`src/rtl/uart_rx_fifo.sv`:
```
// 8N1 UART receiver with a two-flop input synchronizer feeding a show-ahead byte FIFO.
// Frame errors and FIFO overruns are reported as single-cycle pulses.
module uart_rx_fifo #(
  parameter int unsigned CLK_DIV = 417,
  parameter int unsigned DEPTH   = 8
) (
  input  logic                    clk,
  input  logic                    rst_n,
  input  logic                    rx,
  output logic [7:0]              out_data,
  output logic                    out_valid,
  input  logic                    out_ready,
  output logic [$clog2(DEPTH):0]  fifo_count,
  output logic                    frame_err,
  output logic                    overrun
);

  localparam int unsigned TW = $clog2(CLK_DIV);
  localparam int unsigned PW = $clog2(DEPTH);
  localparam int unsigned CW = PW + 1;

  typedef enum logic [1:0] {IDLE, START, DATA, STOP} state_e;

  state_e          state_q, state_d;
  logic            sync1_q, sync2_q, rxs_prev_q;
  logic [2:0]      vld_q;
  logic [TW-1:0]   timer_q, timer_d;
  logic [2:0]      bit_idx_q, bit_idx_d;
  logic [7:0]      shift_q, shift_d;
  logic            push_c, ferr_c, fall_c, tick_c, rxs;

  logic [7:0]      mem_q [DEPTH];
  logic [PW-1:0]   wr_ptr_q, rd_ptr_q;
  logic [CW-1:0]   count_q, count_d;
  logic            out_valid_q, frame_err_q, overrun_q;
  logic            pop_c, full_c, wr_en_c, overrun_d;

  // vld_q masks the reset value of the synchronizer so a line already low at reset never looks like an edge
  always_ff @(posedge clk or negedge rst_n) begin
    if (!rst_n) begin
      sync1_q    <= 1'b1;
      sync2_q    <= 1'b1;
      rxs_prev_q <= 1'b1;
      vld_q      <= '0;
    end else begin
      sync1_q    <= rx;
      sync2_q    <= sync1_q;
      rxs_prev_q <= sync2_q;
      vld_q      <= {vld_q[1:0], 1'b1};
    end
  end

  assign rxs    = sync2_q;
  assign fall_c = vld_q[2] & rxs_prev_q & ~rxs;
  assign tick_c = (timer_q == '0);

  always_ff @(posedge clk or negedge rst_n) begin
    if (!rst_n) begin
      state_q   <= IDLE;
      timer_q   <= '0;
      bit_idx_q <= '0;
      shift_q   <= '0;
    end else begin
      state_q   <= state_d;
      timer_q   <= timer_d;
      bit_idx_q <= bit_idx_d;
      shift_q   <= shift_d;
    end
  end

  always_comb begin
    state_d   = state_q;
    timer_d   = timer_q;
    bit_idx_d = bit_idx_q;
    shift_d   = shift_q;
    push_c    = 1'b0;
    ferr_c    = 1'b0;
    if (state_q != IDLE) begin
      timer_d = tick_c ? TW'(CLK_DIV - 1) : timer_q - TW'(1);
    end
    case (state_q)
      IDLE: begin
        if (fall_c) begin
          state_d = START;
          timer_d = TW'(CLK_DIV / 2 - 1);
        end
      end
      START: begin
        if (tick_c) begin
          if (!rxs) begin
            state_d   = DATA;
            bit_idx_d = '0;
          end else begin
            state_d = IDLE;
          end
        end
      end
      DATA: begin
        if (tick_c) begin
          shift_d = {rxs, shift_q[7:1]};
          if (bit_idx_q == 3'd7) state_d = STOP;
          else                   bit_idx_d = bit_idx_q + 3'd1;
        end
      end
      STOP: begin
        if (tick_c) begin
          state_d = IDLE;
          if (rxs) push_c = 1'b1;
          else     ferr_c = 1'b1;
        end
      end
      default: state_d = IDLE;
    endcase
  end

  // When full, a simultaneous pop frees the head slot that the write pointer also addresses
  assign pop_c     = out_valid_q & out_ready;
  assign full_c    = (count_q == CW'(DEPTH));
  assign wr_en_c   = push_c & (~full_c | pop_c);
  assign overrun_d = push_c & full_c & ~pop_c;
  assign count_d   = count_q + CW'(wr_en_c) - CW'(pop_c);

  always_ff @(posedge clk or negedge rst_n) begin
    if (!rst_n) begin
      for (int unsigned i = 0; i < DEPTH; i++) mem_q[i] <= '0;
      wr_ptr_q    <= '0;
      rd_ptr_q    <= '0;
      count_q     <= '0;
      out_valid_q <= 1'b0;
      frame_err_q <= 1'b0;
      overrun_q   <= 1'b0;
    end else begin
      if (wr_en_c) begin
        mem_q[wr_ptr_q] <= shift_q;
        wr_ptr_q        <= wr_ptr_q + PW'(1);
      end
      if (pop_c) rd_ptr_q <= rd_ptr_q + PW'(1);
      count_q     <= count_d;
      out_valid_q <= (count_d != '0);
      frame_err_q <= ferr_c;
      overrun_q   <= overrun_d;
    end
  end

  assign out_data   = mem_q[rd_ptr_q];
  assign out_valid  = out_valid_q;
  assign fifo_count = count_q;
  assign frame_err  = frame_err_q;
  assign overrun    = overrun_q;

endmodule

```
`config.mk`:
```
export PLATFORM = ihp-sg13g2
export DESIGN_NAME = uart_rx_fifo
export DESIGN_NICKNAME = d
export VERILOG_FILES = /design/src/rtl/uart_rx_fifo.sv
export SDC_FILE = /design/constraint.sdc
export NUM_CORES = 1
export LEC_CHECK = 0
export BUFFER_PORTS_ARGS = -buffer_cell sg13g2_buf_2
export CORE_UTILIZATION = 60
export CTS_CLUSTER_DIAMETER = 100
export DETAILED_ROUTE_END_ITERATION = 7
export PLACE_DENSITY = 0.9
export SYNTH_ARGS = -nofsm -noshare
export SYNTH_HDL_FRONTEND = slang
export SYNTH_SLANG_ARGS = --single-unit
```
`constraint.sdc`:
```
create_clock -name clk -period 1.6 [get_ports clk]
set_input_delay 0.32 -clock clk [delete_from_list [all_inputs] [get_ports clk]]
set_output_delay 0.32 -clock clk [all_outputs]
set_load 0.05 [all_outputs]
```
`ihp-sg13g2_excerpts/config.mk`:
```
# Some lines of ihp-sg13g2/config.mk
# A value set with ?= is a default, which the design's own settings replace.
export DONT_USE_CELLS += \
sg13g2_lgcp_1 \
sg13g2_sighold \
sg13g2_slgcp_1 \
sg13g2_dfrbp_2
export IO_PLACER_V ?= Metal2
export IO_PLACER_H ?= Metal3
export MIN_ROUTING_LAYER    ?= Metal2
export MAX_ROUTING_LAYER    ?= Metal5
```
`ihp-sg13g2_excerpts/tech.lef`:
```
# Some lines of ihp-sg13g2/lef/sg13g2_tech.lef
LAYER Metal2
  TYPE ROUTING ;
  DIRECTION VERTICAL ;
  PITCH 0.48 ;
  WIDTH 0.20 ;
END Metal2
LAYER Metal3
  TYPE ROUTING ;
  DIRECTION HORIZONTAL ;
  PITCH 0.42 ;
  WIDTH 0.20 ;
END Metal3
LAYER Metal4
  TYPE ROUTING ;
  DIRECTION VERTICAL ;
  PITCH 0.48 ;
  WIDTH 0.20 ;
END Metal4
LAYER Metal5
  TYPE ROUTING ;
  DIRECTION HORIZONTAL ;
  PITCH 0.42 ;
  WIDTH 0.20 ;
END Metal5
# Some lines of ihp-sg13g2/lef/sg13g2_stdcell.lef
SITE CoreSite
  CLASS CORE ;
  SIZE 0.48 BY 3.78 ;
END CoreSite
```
`ihp-sg13g2_excerpts/setRC.tcl`:
```
# Some lines of ihp-sg13g2/setRC.tcl
# kohm/um and pF/um, for estimates until the routed wires are extracted.
set_layer_rc -layer Metal2 -resistance 2.53519E-03 -capacitance 1.69121E-04
set_layer_rc -layer Metal3 -resistance 1.54329E-03 -capacitance 1.82832E-04
set_layer_rc -layer Metal4 -resistance 6.31424E-04 -capacitance 1.66454E-04
set_layer_rc -layer Metal5 -resistance 6.84051E-04 -capacitance 8.57431E-05
set_wire_rc -signal -resistance 2.07259E-03 -capacitance 1.73072E-04
set_wire_rc -clock -resistance 2.48603E-03 -capacitance 1.44812E-04
```
`ihp-sg13g2_excerpts/cells.lib`:
```
/* Excerpt of the cell library that the flow read, with its values unchanged. It holds, for a
   selection of cell families, the type with the most total area after synthesis (run 1). It also
   covers part of the worst setup path after layout (run 1). Some of that path's arcs have their
   delay table, with only the index points near the path's slews and loads. Of an arc's conditions,
   only those that set its delay on the path are kept. The other tables are samples, cut to their
   first index points. Everything else is left out. */
/* ihp-sg13g2/lib/sg13g2_stdcell_typ_1p20V_25C.lib */
library (sg13g2_stdcell_typ_1p20V_25C) {
  delay_model : table_lookup;
  capacitive_load_unit (1,pf);
  leakage_power_unit : "1pW";
  time_unit : "1ns";
  voltage_unit : "1V";
  nom_temperature : 25;
  nom_voltage : 1.2;
  operating_conditions (sg13g2_stdcell_typ_1p20V_25C) {
    process : 1;
    temperature : 25;
    voltage : 1.2;
  }
  power_lut_template (POWER_7x7ds1) {
    variable_1 : input_transition_time;
    variable_2 : total_output_net_capacitance;
  }
  lu_table_template (TIMING_DELAY_7x7ds1) {
    variable_1 : input_net_transition;
    variable_2 : total_output_net_capacitance;
  }
  power_lut_template (passive_POWER_7x1ds1) {
    variable_1 : input_transition_time;
  }
  cell (sg13g2_buf_2) {
    area : 9.072;
    pin (X) {
      direction : "output";
      function : "A";
      max_capacitance : 0.6;
      timing () {
        related_pin : "A";
        timing_sense : positive_unate;
        timing_type : combinational;
        cell_fall (TIMING_DELAY_7x7ds1) {
          index_1 ("0.0186, 0.0966");
          index_2 ("0.0468, 0.078");
          values ( \
            "0.122568, 0.157706", \
            "0.160149, 0.195372" \
          );
        }
      }
    }
    pin (A) {
      direction : "input";
      capacitance : 0.00261926;
    }
  }
  cell (sg13g2_buf_4) {
    area : 14.5152;
    cell_leakage_power : 337.354;
    pin (X) {
      direction : "output";
      function : "A";
      max_capacitance : 1.2;
      timing () {
        related_pin : "A";
        timing_sense : positive_unate;
        timing_type : combinational;
        cell_rise (TIMING_DELAY_7x7ds1) {
          index_1 ("0.0186, 0.0966, 0.174");
          index_2 ("0.001, 0.0936");
          values ( \
            "0.0708627, 0.146472", \
            "0.112562, 0.189354", \
            "0.142069, 0.221334" \
          );
        }
      }
    }
    pin (A) {
      direction : "input";
      capacitance : 0.00370215;
    }
  }
  cell (sg13g2_dfrbpq_1) {
    area : 48.9888;
    cell_leakage_power : 510.516;
    pin (Q) {
      direction : "output";
      function : "IQ";
      max_capacitance : 0.3;
    }
    pin (CLK) {
      direction : "input";
      capacitance : 0.00276968;
      internal_power () {
        rise_power (passive_POWER_7x1ds1) {
          index_1 ("0.0186, 0.0966");
          values ( \
            "0.0110468, 0.0106605" \
          );
        }
      }
    }
    pin (D) {
      direction : "input";
      capacitance : 0.00141962;
    }
    pin (RESET_B) {
      direction : "input";
      capacitance : 0.00508666;
    }
    ff (IQ,IQN) {
      clear : "RESET_B'";
      clocked_on : "CLK";
      next_state : "D";
    }
  }
  cell (sg13g2_dfrbpq_2) {
    area : 50.8032;
    pin (Q) {
      direction : "output";
      function : "IQ";
      max_capacitance : 0.6;
      timing () {
        related_pin : "CLK";
        timing_sense : non_unate;
        timing_type : rising_edge;
        cell_rise (TIMING_DELAY_7x7ds1) {
          index_1 ("0.0186, 0.0966");
          index_2 ("0.001, 0.0468");
          values ( \
            "0.167479, 0.239245", \
            "0.205028, 0.276785" \
          );
        }
      }
    }
    pin (CLK) {
      direction : "input";
      capacitance : 0.00277906;
    }
    pin (D) {
      direction : "input";
      capacitance : 0.00142328;
    }
    pin (RESET_B) {
      direction : "input";
      capacitance : 0.00513072;
    }
    ff (IQ,IQN) {
      clear : "RESET_B'";
      clocked_on : "CLK";
      next_state : "D";
    }
  }
  cell (sg13g2_mux2_1) {
    area : 18.144;
    cell_leakage_power : 246.339;
    pin (X) {
      direction : "output";
      function : "(!S*A0)+(S*A1)";
      max_capacitance : 0.3;
      timing () {
        related_pin : "A1";
        timing_sense : positive_unate;
        timing_type : combinational;
        cell_fall (TIMING_DELAY_7x7ds1) {
          index_1 ("0.0186, 0.0966");
          index_2 ("0.001, 0.0234, 0.039");
          values ( \
            "0.0969935, 0.171768, 0.209285", \
            "0.128675, 0.204437, 0.242149" \
          );
        }
      }
      internal_power () {
        related_pin : "S";
        rise_power (POWER_7x7ds1) {
          index_1 ("0.0186, 0.0966");
          index_2 ("0.001, 0.0234, 0.039");
          values ( \
            "0.00907677, 0.00945737, 0.00948487", \
            "0.00898543, 0.00934673, 0.00940513" \
          );
        }
      }
    }
    pin (A0) {
      direction : "input";
      capacitance : 0.00278055;
    }
    pin (A1) {
      direction : "input";
      capacitance : 0.00288461;
    }
    pin (S) {
      direction : "input";
      capacitance : 0.00505031;
    }
  }
  cell (sg13g2_mux4_1) {
    area : 38.1024;
    pin (X) {
      direction : "output";
      function : "(A0*(!S0*!S1))+(A1*(S0*!S1))+(A2*(!S0*S1))+(A3*(S0*S1))";
      max_capacitance : 0.3;
      timing () {
        related_pin : "S0";
        timing_sense : negative_unate;
        timing_type : combinational;
        when : "(A2 * !A3 * S1)";
        cell_fall (TIMING_DELAY_7x7ds1) {
          index_1 ("0.0186, 0.0966");
          index_2 ("0.001, 0.0234, 0.039");
          values ( \
            "0.194835, 0.275779, 0.316005", \
            "0.234428, 0.315231, 0.355565" \
          );
        }
      }
    }
    pin (A0) {
      direction : "input";
      capacitance : 0.0027824;
    }
    pin (A1) {
      direction : "input";
      capacitance : 0.00275974;
    }
    pin (A2) {
      direction : "input";
      capacitance : 0.00278105;
    }
    pin (A3) {
      direction : "input";
      capacitance : 0.00284281;
    }
    pin (S0) {
      direction : "input";
      capacitance : 0.00824878;
    }
    pin (S1) {
      direction : "input";
      capacitance : 0.00501805;
    }
  }
  cell (sg13g2_xnor2_1) {
    area : 14.5152;
    cell_leakage_power : 194.767;
    pin (Y) {
      direction : "output";
      function : "!(A^B)";
      max_capacitance : 0.3;
    }
    pin (A) {
      direction : "input";
      capacitance : 0.00562179;
    }
    pin (B) {
      direction : "input";
      capacitance : 0.00508831;
    }
  }
}
```
; ---- Cells and area after synthesis (run 1), for the excerpt's cell types
[synth_cell_usage]
columns = cell_type, n, area_um2
row1 = dfrbpq_1, 105, 5143.8
row2 = mux2_1, 80, 1451.5
row3 = mux4_1, 16, 609.6
row4 = buf_4, 20, 290.3
row5 = xnor2_1, 9, 130.6
row6 = buf_2, 9, 81.6
row7 = types not in the excerpt (28), 137, 1338.8
row8 = total, 376, 9046.4

; ---- Worst setup path after layout (run 1), arc by arc
; Extracted parasitics: loads include the wires, and delays are computed at the effective capacitance, not at the whole load.
[layout_path_start]
kind = register -> output
launch_clock_arrival_ns = 0.3354
[layout_arcs]
columns = cell_type, pins, edges, wire_delay_in_ns, input_slew_ns, output_load_pF, arc_delay_ns
row1 = dfrbpq_2, CLK -> Q, rise -> rise, 0.0000, 0.0359, 0.0364, 0.2308
row2 = buf_4, A -> X, rise -> rise, 0.0008, 0.0841, 0.0406, 0.1384
row3 = mux4_1, S0 -> X, rise -> fall, 0.0006, 0.0568, 0.0071, 0.2361
row4 = mux2_1, A1 -> X, fall -> fall, 0.0001, 0.0492, 0.0033, 0.1172
row5 = buf_2, A -> X, fall -> fall, 0.0000, 0.0363, 0.0526, 0.1370
[layout_path_end]
arrival_ns = 1.1973
t_required_ns = 1.2800
setup_slack_ns = 0.0827

==> results of run 1 <==
cells in the final DEF (no fill, tap or decap), types with 4 or more instances in the layout:
cell type and instances:
or4_1 4, mux2_1 80, a22oi_1 5, nor4_2 4, nor4_1 7, mux4_1 16
nand4_1 4, buf_1 45, nor2_1 10, buf_2 22, and2_1 4, inv_1 11
buf_8 19, nand2_1 15, buf_4 5, o21ai_1 14, dfrbpq_1 102, nand2b_1 6
or2_1 4, xnor2_1 9, nor3_1 10, nand3_1 14
sequential cells by signal (all words and copies together), names as in the netlist:
signal / cells
state_q: 2
frame_err: 1
rxs_prev_q: 1
mem_q: 64
out_valid: 1
timer_q: 9
sync1_q: 1
rd_ptr_q: 3
fifo_count: 4
vld_q: 3
shift_q: 8
rxs: 1
wr_ptr_q: 3
bit_idx_q: 3
overrun: 1
path summary, 6_finish.rpt:
path	from	end
worst max-delay path	rd_ptr_q[0]	out_data[3]
max in group asynchronous	rst_n	mem_q[8]
worst min register to register	sync1_q	rxs
min in group asynchronous	rst_n	mem_q[55]
worst min-delay path	rx	sync1_q
worst max register to register	timer_q[6]	mem_q[41]
layer usage:
metal   vias to the layer above  track usage, %  wire length (um)
Metal5                        -               0                 0
Metal4                        0               0               344
Metal3                       69           11.21              5387
Metal2                     1452           20.99              7712
Metal1                     1557               -                 -
Yosys cell counts, drive strengths merged:
cell type | number | area [um^2]
dfrbpq | 105 | 5144
mux2 | 80 | 1452
buf | 39 | 460.9
mux4 | 16 | 609.6
nand2 | 16 | 119.8
nand3 | 14 | 127.0
o21ai | 14 | 127.0
nor2 | 12 | 94.35
nor3 | 11 | 107.0
nor4 | 11 | 163.3
xnor2 | 9 | 130.6
nand2b | 6 | 54.43
a22oi | 5 | 54.24
or2 | 5 | 47.17
and2 | 4 | 36.29
inv | 4 | 21.77
nand4 | 4 | 43.55
or4 | 4 | 58.06
a21o | 3 | 38.10
nand3b | 3 | 38.10
nor2b | 3 | 27.22
a21oi | 2 | 18.14
and3 | 2 | 25.40
xor2 | 2 | 29.03
or3 | 1 | 12.70
tiehi | 1 | 7.258
critical path: stages (launching register included):
cell      delay [ps]
dfrbpq_2         230
buf_4            140
mux4_1           240
mux2_1           120
buf_2            140
power breakdown:
part | internal [mW] | total, mW | switching [mW]
Clock | 0.768 | 1.38 | 0.614
Sequential | 3.85 | 4.06 | 0.213
Combinational | 0.738 | 1.26 | 0.520
per-stage QoR:
| stage | worst slack (ps) | power (mW) |
|---|---|---|
| global route | -0.8455 | 6.913 |
| detailed placement | 82.58 | 5.310 |
| global placement | 153.1 | 5.272 |
| CTS | 39.49 | 6.698 |
| floorplan | 185.8 | 5.068 |
| finish | 82.72 | 6.699 |
logic make-up after synthesis:
family	after synthesis
muxes	96
AOI/OAI and AO/OA	24
other	1
xor gates and xnor gates	11
buffers and inverters	43
and+or+nand+nor	96
DFF	105
layout make-up:
cell class / count / area, um^2
Clock buffer: 17 / 391.9
Clock inverter: 7 / 38.10
Fill cell: 631 / 5129
Inverter: 4 / 21.77
Multi-Input combinational cell: 227 / 3413
Sequential cell: 105 / 5149
Tie cell: 1 / 7.258
Timing Repair Buffer: 74 / 655.0
repair_timing:
action                                 CTS  global route
pin swaps                                0             0
resized for setup                        3             5
endpoints found under the hold margin    0             0
setup endpoints to repair                7            14
setup buffers                            1             2
==> reports/results.ini, run 1 <==
[clock_tree]
cts_buffers = 17
clockRootBuffer = buf_4
clock_sink_count = 105
clock_latency_ps = 340
cts_tree = built
clock_tree.htree_level_count = 4
clk_pin_slew_worst_paths_ps = 40
clockBufferDepth = 2
cts_hold_repair.buffers = 0

[cells_and_area]
layout-area-overhead-vs-synth_pct = 6.960
instances_no_fill = 435
fin_area_um2 = 9676
finalNetCount = 434
diodes = 0
final_util_pct = 65.36
final_layout_size_suffix_gt1_share_pct = 13.33

[synth]
area_fraction_in_compound_gates_after_synthesis_pct = 2.625
dominant_combinational_cell_family_by_area_after_synthesis = multiplexers
synth_mux_area_share_pct = 22.78
ys_ff_latch = 105
synth_area_per_cell_um2 = 24.06
syn-cell-area_um2 = 9047
syn_inst = 376
synth.distinct_cells = 34
synth.yosys.warnings = 1
synthXorXnorAreaFrac_pct = 1.765
synth_simple_gate_area_share_pct = 10.55
syn-num-nets = 380
seq_area_frac_synth_pct = 56.86

[die]
tapCellCount = 0
boundaryPins = 19
floorplan.die.width_um = 157.8
rows = 32
placeableCoreArea_um2 = 14810
die-area_um2 = 24900
die_height_um = 157.8
initial_core_util_pct = 61.10

[global_route]
globalRouteTotalUtil_pct = 7.772
first_pass_grt_wire_length_um = 21740
grt-ovfl-total = 0
first_global_vias = 3149
initial_antenna_violation_count = 0
grt_start_max_net_pins = 17

[pwr]
p_per_area_nw_per_um2 = 692.3
peakVddDrop_uv = 7554
static-leakage-power_nw = 390.1

[sta]
post-route-min-period_ps = 1517
hold_slack_ps = 85.89
timing_max_transition_violations_final = 0
fin_skew_ps = 2.705
fin_crit_share_pct = 94.83
drv_fanout = 1
fin_tns_setup_ps = 0
max_freq_ghz = 0.6591
timing.final.hold_violations = 0
worst_slew_pin_slew_ps = 275.9
setup-violations-final = 0
max-slew-margin-rel_pct = 89.00

[worst_hold_path]
hold_path_class = input pin to register
hold-path-cell-count = 2

[detailed_routing]
routed-via-count = 3078
drt_pre_antenna_iters = 4
drtAntennaViolNets = 0
avgViaCountPerCell = 7.076
drt-initial-drc-count = 251
drt-total-wl_um = 13440
wl_per_cell_um = 30.91
drt_drc_violations_left = 0

[worst_setup_path]
timing.critical_path.fanout_max = 4
critical_path_sink_type = output port
crit_required_ps = 1280
ff2ff_path_depth = 6
worst-setup-path-type = register to output port
worst_setup_path_start_kind = register
setup.reg_to_reg.worst_slack_ps = 80
critPathArrivalTime_ps = 1200

[status]
status = finished with violations
violated_checks = max-fanout violations

[job]
cap_violations = 0

[placement]
port_buffers = 18
place_congestion = 0.4541
placed_area_um2 = 9184
place.detailed.instances = 408
detailed_place_hpwl_um = 9479

No activity file was read; power rests on OpenSTA's default activity.
==> run 2, diff against run 1 <==
Settings changed: REMOVE_ABC_BUFFERS from default to 1.
==> run 2 against run 1 <==
Net effect:
- the flow still finishes with violations (max-fanout violations)
- worst setup slack gained 4.2 ps
- via count grew 1.4%
- global-route usage shrank 0.093 points
- total power is essentially flat
- fmax grew 0.28%
- flip-flop and latch count is the same
- die area is the same
- sequential power shrank 1%
- clock power is essentially flat
- clock skew grew 1.5 ps
- sequential share of layout area is essentially flat
- cell count shrank 0.46%
- largest cell class unchanged
- highest routed layer unchanged
==> reports/results.ini, run 2 (synthesis results as in run 1) <==
[cells_and_area]
top_regs = mem_q x64, timer_q x9, shift_q x8
fillerInstances = 622  ; -1.4%
largest_register_ffs = 64  ; unchanged
final_util_pct = 65.27  ; -0.086 points
instances_no_fill = 433  ; -0.46%
finalNetCount = 432  ; -0.46%
mostFrequentLayoutCell = dfrbpq_1
most-common-layout-cells = dfrbpq_1, mux2_1, buf_1, buf_2, buf_8
final_layout_size_suffix_gt1_share_pct = 14.32  ; +0.99 points
diodes = 0  ; unchanged
layout-area-overhead-vs-synth_pct = 6.819
top_register = mem_q

[sta]
fin_crit_share_pct = 94.57  ; -0.26 points
drv_fanout = 1  ; unchanged
post-route-min-period_ps = 1513  ; -4.213 ps
setup-violations-final = 0  ; unchanged
worst_slew_pin_slew_ps = 325.1  ; +49.29 ps
fin_skew_ps = 4.254  ; +1.549 ps
timing.final.hold_violations = 0  ; unchanged
timing_max_transition_violations_final = 0  ; unchanged
max-slew-margin-rel_pct = 87.03  ; -2.0 points
fin_tns_setup_ps = 0  ; unchanged
max_freq_ghz = 0.6609  ; +0.28%
rsz0062_at_grt = no

[pwr]
p_per_area_nw_per_um2 = 692.9  ; about the same
peakVddDrop_uv = 10310  ; +37%
pwr-share-comb_pct = 19.2  ; +0.4 points
switchingPower_mw = 1.355  ; +0.65%
clock_power_share_pct = 20.7  ; about the same
power.total_mw = 6.696  ; about the same
cellInternalPower_mw = 5.340  ; -0.23%
static-leakage-power_nw = 391.1  ; +0.25%
seqPwrFrac_pct = 60.0  ; -0.6 points
power.switching_fraction_pct = 20.24  ; +0.14 points

[global_route]
first_pass_grt_wire_length_um = 21410  ; -1.5%
initial_antenna_violation_count = 0  ; unchanged
first_global_vias = 3161  ; +0.38%
grt_start_max_net_pins = 17  ; unchanged
globalRouteTotalUtil_pct = 7.679  ; -0.093 points
grt-ovfl-total = 0  ; unchanged

[clock_tree]
clk_pin_slew_worst_paths_ps = 40  ; about the same
clock_tree.htree_level_count = 4  ; unchanged
cts_buffers = 17  ; unchanged
clock_sink_count = 105  ; unchanged
cts_tree = built
cts_hold_repair.buffers = 0  ; unchanged
clock_latency_ps = 340  ; about the same
clockRootBuffer = buf_4
clockBufferDepth = 2  ; unchanged

[placement]
port_buffers = 18  ; unchanged
place_congestion = 0.4506  ; -0.77%
detailed_place_hpwl_um = 9230  ; -2.6%
place.detailed.instances = 404  ; -0.98%

[die]
tapCellCount = 0  ; unchanged
placeableCoreArea_um2 = 14810  ; unchanged
die_height_um = 157.8  ; unchanged
rows = 32  ; unchanged
floorplan.die.width_um = 157.8  ; unchanged
initial_core_util_pct = 61.10  ; unchanged
die-area_um2 = 24900  ; unchanged
boundaryPins = 19  ; unchanged

[status]
violated_checks = max-fanout violations
status = finished with violations

[detailed_routing]
drt_pre_antenna_iters = 4  ; unchanged
avgViaCountPerCell = 7.208  ; +1.9%
drt-initial-drc-count = 179  ; -29%
drt-total-wl_um = 13210  ; -1.8%
drt_drc_violations_left = 0  ; unchanged
routed-via-count = 3121  ; +1.4%
wl_per_cell_um = 30.50  ; -1.3%
drtAntennaViolNets = 0  ; unchanged

[worst_setup_path]
critPathArrivalTime_ps = 1190  ; about the same
setup.reg_to_reg.worst_slack_ps = 120  ; +40 ps
timing.critical_path.fanout_max = 8  ; +4
critical_path_sink_type = output port
worst-setup-path-type = register to output port
crit_required_ps = 1280  ; about the same
worst_setup_path_start_kind = register

[worst_hold_path]
hold_path_class = input pin to register

[job]
cap_violations = 0  ; unchanged

run 2: changes by cell type in the layout (fill, tap and decap cells not counted), moves of 2 or more:
cell	before	now
buf_1	45	38
dfrbpq_2	3	1
dfrbpq_1	102	104
buf_2	22	28
run 2: worst paths after layout:
| check | startpoint | to | cells after the start |
|---|---|---|---|
| max in group asynchronous | rst_n | mem_q[50] | 3 |
| min in group asynchronous | rst_n | mem_q[45] | 2 |
| min reg2reg | vld_q[1] | vld_q[2] | 0 |
| max reg2reg | timer_q[6] | mem_q[54] | 5 |
| min | rx | sync1_q | 2 |
| max | rd_ptr_q[0] | out_data[3] | 4 |
run 2: cell type report:
type                            instances  area (um^2)  share of cell area, %
Multi-Input combinational cell        227         3415                  35.34
Clock inverter                          7        38.10                 0.3943
Clock buffer                           17        391.9                  4.056
Tie cell                                1        7.258                0.07510
Sequential cell                       105         5146                  53.25
Timing Repair Buffer                   72        644.1                  6.665
Inverter                                4        21.77                 0.2253
run 2: power by group through the flow:
stage                     clock (mW)  sequential, mW  combinational, mW
after global placement             0            4.04               1.21
after floorplan                    0            4.23              0.771
after detailed placement           0            4.06               1.24
final                           1.39            4.02               1.29
after CTS                       1.41            4.02               1.26
after global routing            1.51            4.04               1.37
run 2: critical path, stage by stage, from the launching register on:
cell	delay, ps
dfrbpq_2	230
buf_8	130
mux4_1	240
mux2_1	120
buf_2	140
run 2: metrics by stage:
| step | hold WS (ps) | area (um^2) | setup slack [ps] |
|---|---|---|---|
| 4_1_cts | 71.99 | 9589 | 2.140 |
| 2_1_floorplan | 183.6 | 8586 | -239.1 |
| 3_3_place_gp | 183.6 | 9137 | 184.4 |
| 3_5_place_dp | 186.3 | 9137 | 95.38 |
| 6_report | 82.11 | 9663 | 86.93 |
| 5_1_grt | 52.98 | 9663 | 0.7457 |
run 2: what timing repair did:
item / 4_1_cts / 5_1_grt
resized for setup: 4 / 4
endpoints found under the setup margin: 7 / 22
setup buffers: 0 / 5
run 2: per-layer routing:
| layer | global-route usage, % | routed length, um |
|---|---|---|
| Metal2 | 20.97 | 7345 |
| Metal3 | 10.82 | 5322 |
| Metal4 | 0.09196 | 536 |
| Metal5 | 0 | 0 |
==> run 3, diff against run 2 <==
Settings changed: CORE_UTILIZATION 60 to 65, PLACE_DENSITY 0.9 to 0.95.
Clock period 1.6 ns to 1.85 ns, I/O delays scaled along.
==> run 3 against run 2 <==
Net effect:
- the run still ends with max-fanout violations unresolved
- sequential share of layout area grew 0.65 points
- critical endpoint is now out_data[7]
- worst setup slack gained 57 ps
- global-route usage grew 0.36 points
- wire length grew 0.30%
- largest cell class unchanged
- non-clock buffer count shrank 10
- count of clock-buffer cells in the layout is the same
- first-iteration DRC count grew 24%
- total power shrank 14%
- critical path depth is the same
==> reports/results.ini, run 3 (synthesis results as in run 1) <==
[sta]
post-route-min-period_ps = 1706
rsz0062_at_grt = no
timing_max_transition_violations_final = 0  ; unchanged
worst_slew_pin_slew_ps = 360.6  ; +35.43 ps
setup-violations-final = 0  ; unchanged
fin_tns_setup_ps = 0  ; unchanged
hold_slack_ps = 139.2  ; +57.13 ps
drv_fanout = 1  ; unchanged
fin_crit_share_pct = 92.22
fin_skew_ps = 5.199  ; +0.9456 ps
timing.final.hold_violations = 0  ; unchanged
max-slew-margin-rel_pct = 85.62  ; -1.4 points
max_freq_ghz = 0.5861

[cells_and_area]
final_util_pct = 71.59  ; +6.3 points
diodes = 0  ; unchanged
top_register = mem_q
most-common-layout-cells = dfrbpq_1, mux2_1, buf_1, buf_2, buf_8
final_layout_size_suffix_gt1_share_pct = 12.29  ; -2.0 points
finalNetCount = 422  ; -2.3%
mostFrequentLayoutCell = dfrbpq_1
largest_register_ffs = 64  ; unchanged
top_regs = mem_q x64, timer_q x9, shift_q x8
layout-area-overhead-vs-synth_pct = 5.535

[worst_setup_path]
setup.reg_to_reg.worst_slack_ps = 310  ; +190 ps
worst_setup_path_start_kind = register
ff2ff_path_depth = 7  ; +2
critical_path_sink_type = output port
timing.critical_path.fanout_max = 7  ; -1
crit_required_ps = 1480  ; +200 ps
critPathArrivalTime_ps = 1340  ; +150 ps
cp-endpoint = out_data[7]
worst_r2r_startpoint = timer_q[6]
worst-setup-path-type = register to output port
regToRegEndpoint = mem_q[60]
timing.critical_path.from = rd_ptr_q[0]

[die]
tapCellCount = 0  ; unchanged
initial_core_util_pct = 67.84  ; +6.7 points
floorplan.die.width_um = 153.0  ; -3.1%
die_height_um = 153.0  ; -3.1%
placeableCoreArea_um2 = 13340  ; -9.9%
rows = 30  ; -6.3%
die-area_um2 = 23400  ; -6.0%
boundaryPins = 19  ; unchanged

[placement]
detailed_place_hpwl_um = 9526  ; +3.2%
port_buffers = 18  ; unchanged
place_congestion = 0.4508  ; about the same

[global_route]
grt-ovfl-total = 0  ; unchanged
globalRouteTotalUtil_pct = 8.041  ; +0.36 points
initial_antenna_violation_count = 0  ; unchanged
grt_start_max_net_pins = 17  ; unchanged
first_global_vias = 3120  ; -1.3%
first_pass_grt_wire_length_um = 21410  ; unchanged

[clock_tree]
cts_buffers = 17  ; unchanged
cts_tree = built
clockBufferDepth = 2  ; unchanged
clock_tree.htree_level_count = 4  ; unchanged
clockRootBuffer = buf_4
clk_pin_slew_worst_paths_ps = 40  ; about the same
clock_latency_ps = 340  ; about the same
clock_sink_count = 105  ; unchanged

[detailed_routing]
drt_pre_antenna_iters = 4  ; unchanged
routed-via-count = 3092  ; -0.93%
wl_per_cell_um = 31.31  ; +2.7%
avgViaCountPerCell = 7.310  ; +1.4%
drt-initial-drc-count = 222  ; +24%
drtAntennaViolNets = 0  ; unchanged
drt_drc_violations_left = 0  ; unchanged
drt-total-wl_um = 13250  ; +0.30%

[status]
status = finished with violations
violated_checks = max-fanout violations

[worst_hold_path]
hold_path_class = input pin to register

[pwr]
power.total_mw = 5.735  ; -14%
peakVddDrop_uv = 6566  ; -36%
static-leakage-power_nw = 303.6  ; -22%
p_per_area_nw_per_um2 = 600.7  ; -13%

[job]
cap_violations = 0  ; unchanged

run 3: worst min-delay path by stage:
| stage | endpoint | slack, ps | cells after the start | from |
|---|---|---|---|---|
| 2_1_floorplan | rxs | 180 | 0 | sync1_q |
| 3_3_place_gp | rxs | 180 | 0 | sync1_q |
| 3_5_place_dp | vld_q[1] | 190 | 0 | vld_q[0] |
| 4_1_cts | sync1_q | 130 | 2 | rx |
| 5_1_grt | sync1_q | 110 | 2 | rx |
| 6_report | sync1_q | 140 | 2 | rx |
run 3: what timing repair did:
| item | 4_1_cts | 5_1_grt |
|---|---|---|
| hold buffers | 0 | 0 |
| setup buffers | 0 | 0 |
| endpoints found under the setup margin | 1 | 3 |
| resized for setup | 1 | 1 |
run 3: cell type report:
cell class,instances,area (um^2)
Inverter,4,21.77
Clock inverter,7,38.10
Multi-Input combinational cell,227,3413
Sequential cell,105,5146
Fill cell,523,3788
Clock buffer,17,391.9
Timing Repair Buffer,62,529.8
Tie cell,1,7.258
run 3: routing by layer:
| metal | part of all wire, % | global-route usage, % | routed length [um] |
|---|---|---|---|
| Metal2 | 54 | 21.34 | 7106 |
| Metal3 | 42 | 11.79 | 5532 |
| Metal5 | 0 | 0 | 0 |
| Metal4 | 4.6 | 0.2144 | 606 |
run 3: metrics by stage:
stage	cells	area [um^2]	worst slack [ps]
final	423	9547	143.9
after global routing	423	9547	50.18
after CTS	423	9546	14.98
after detailed placement	399	9110	332.1
after global placement	399	9110	369.6
after floorplan	337	8586	10.93
run 3: power breakdown:
| group | internal (mW) | total [mW] | switching (mW) |
|---|---|---|---|
| registers | 3.32 | 3.49 | 0.170 |
| logic | 0.607 | 1.05 | 0.447 |
| clock network | 0.664 | 1.19 | 0.526 |
run 3: worst max-delay path, cell delays in order (launching register included):
cell      delay, ps
dfrbpq_2        270
buf_4           190
mux4_1          260
mux2_1          140
buf_2           140
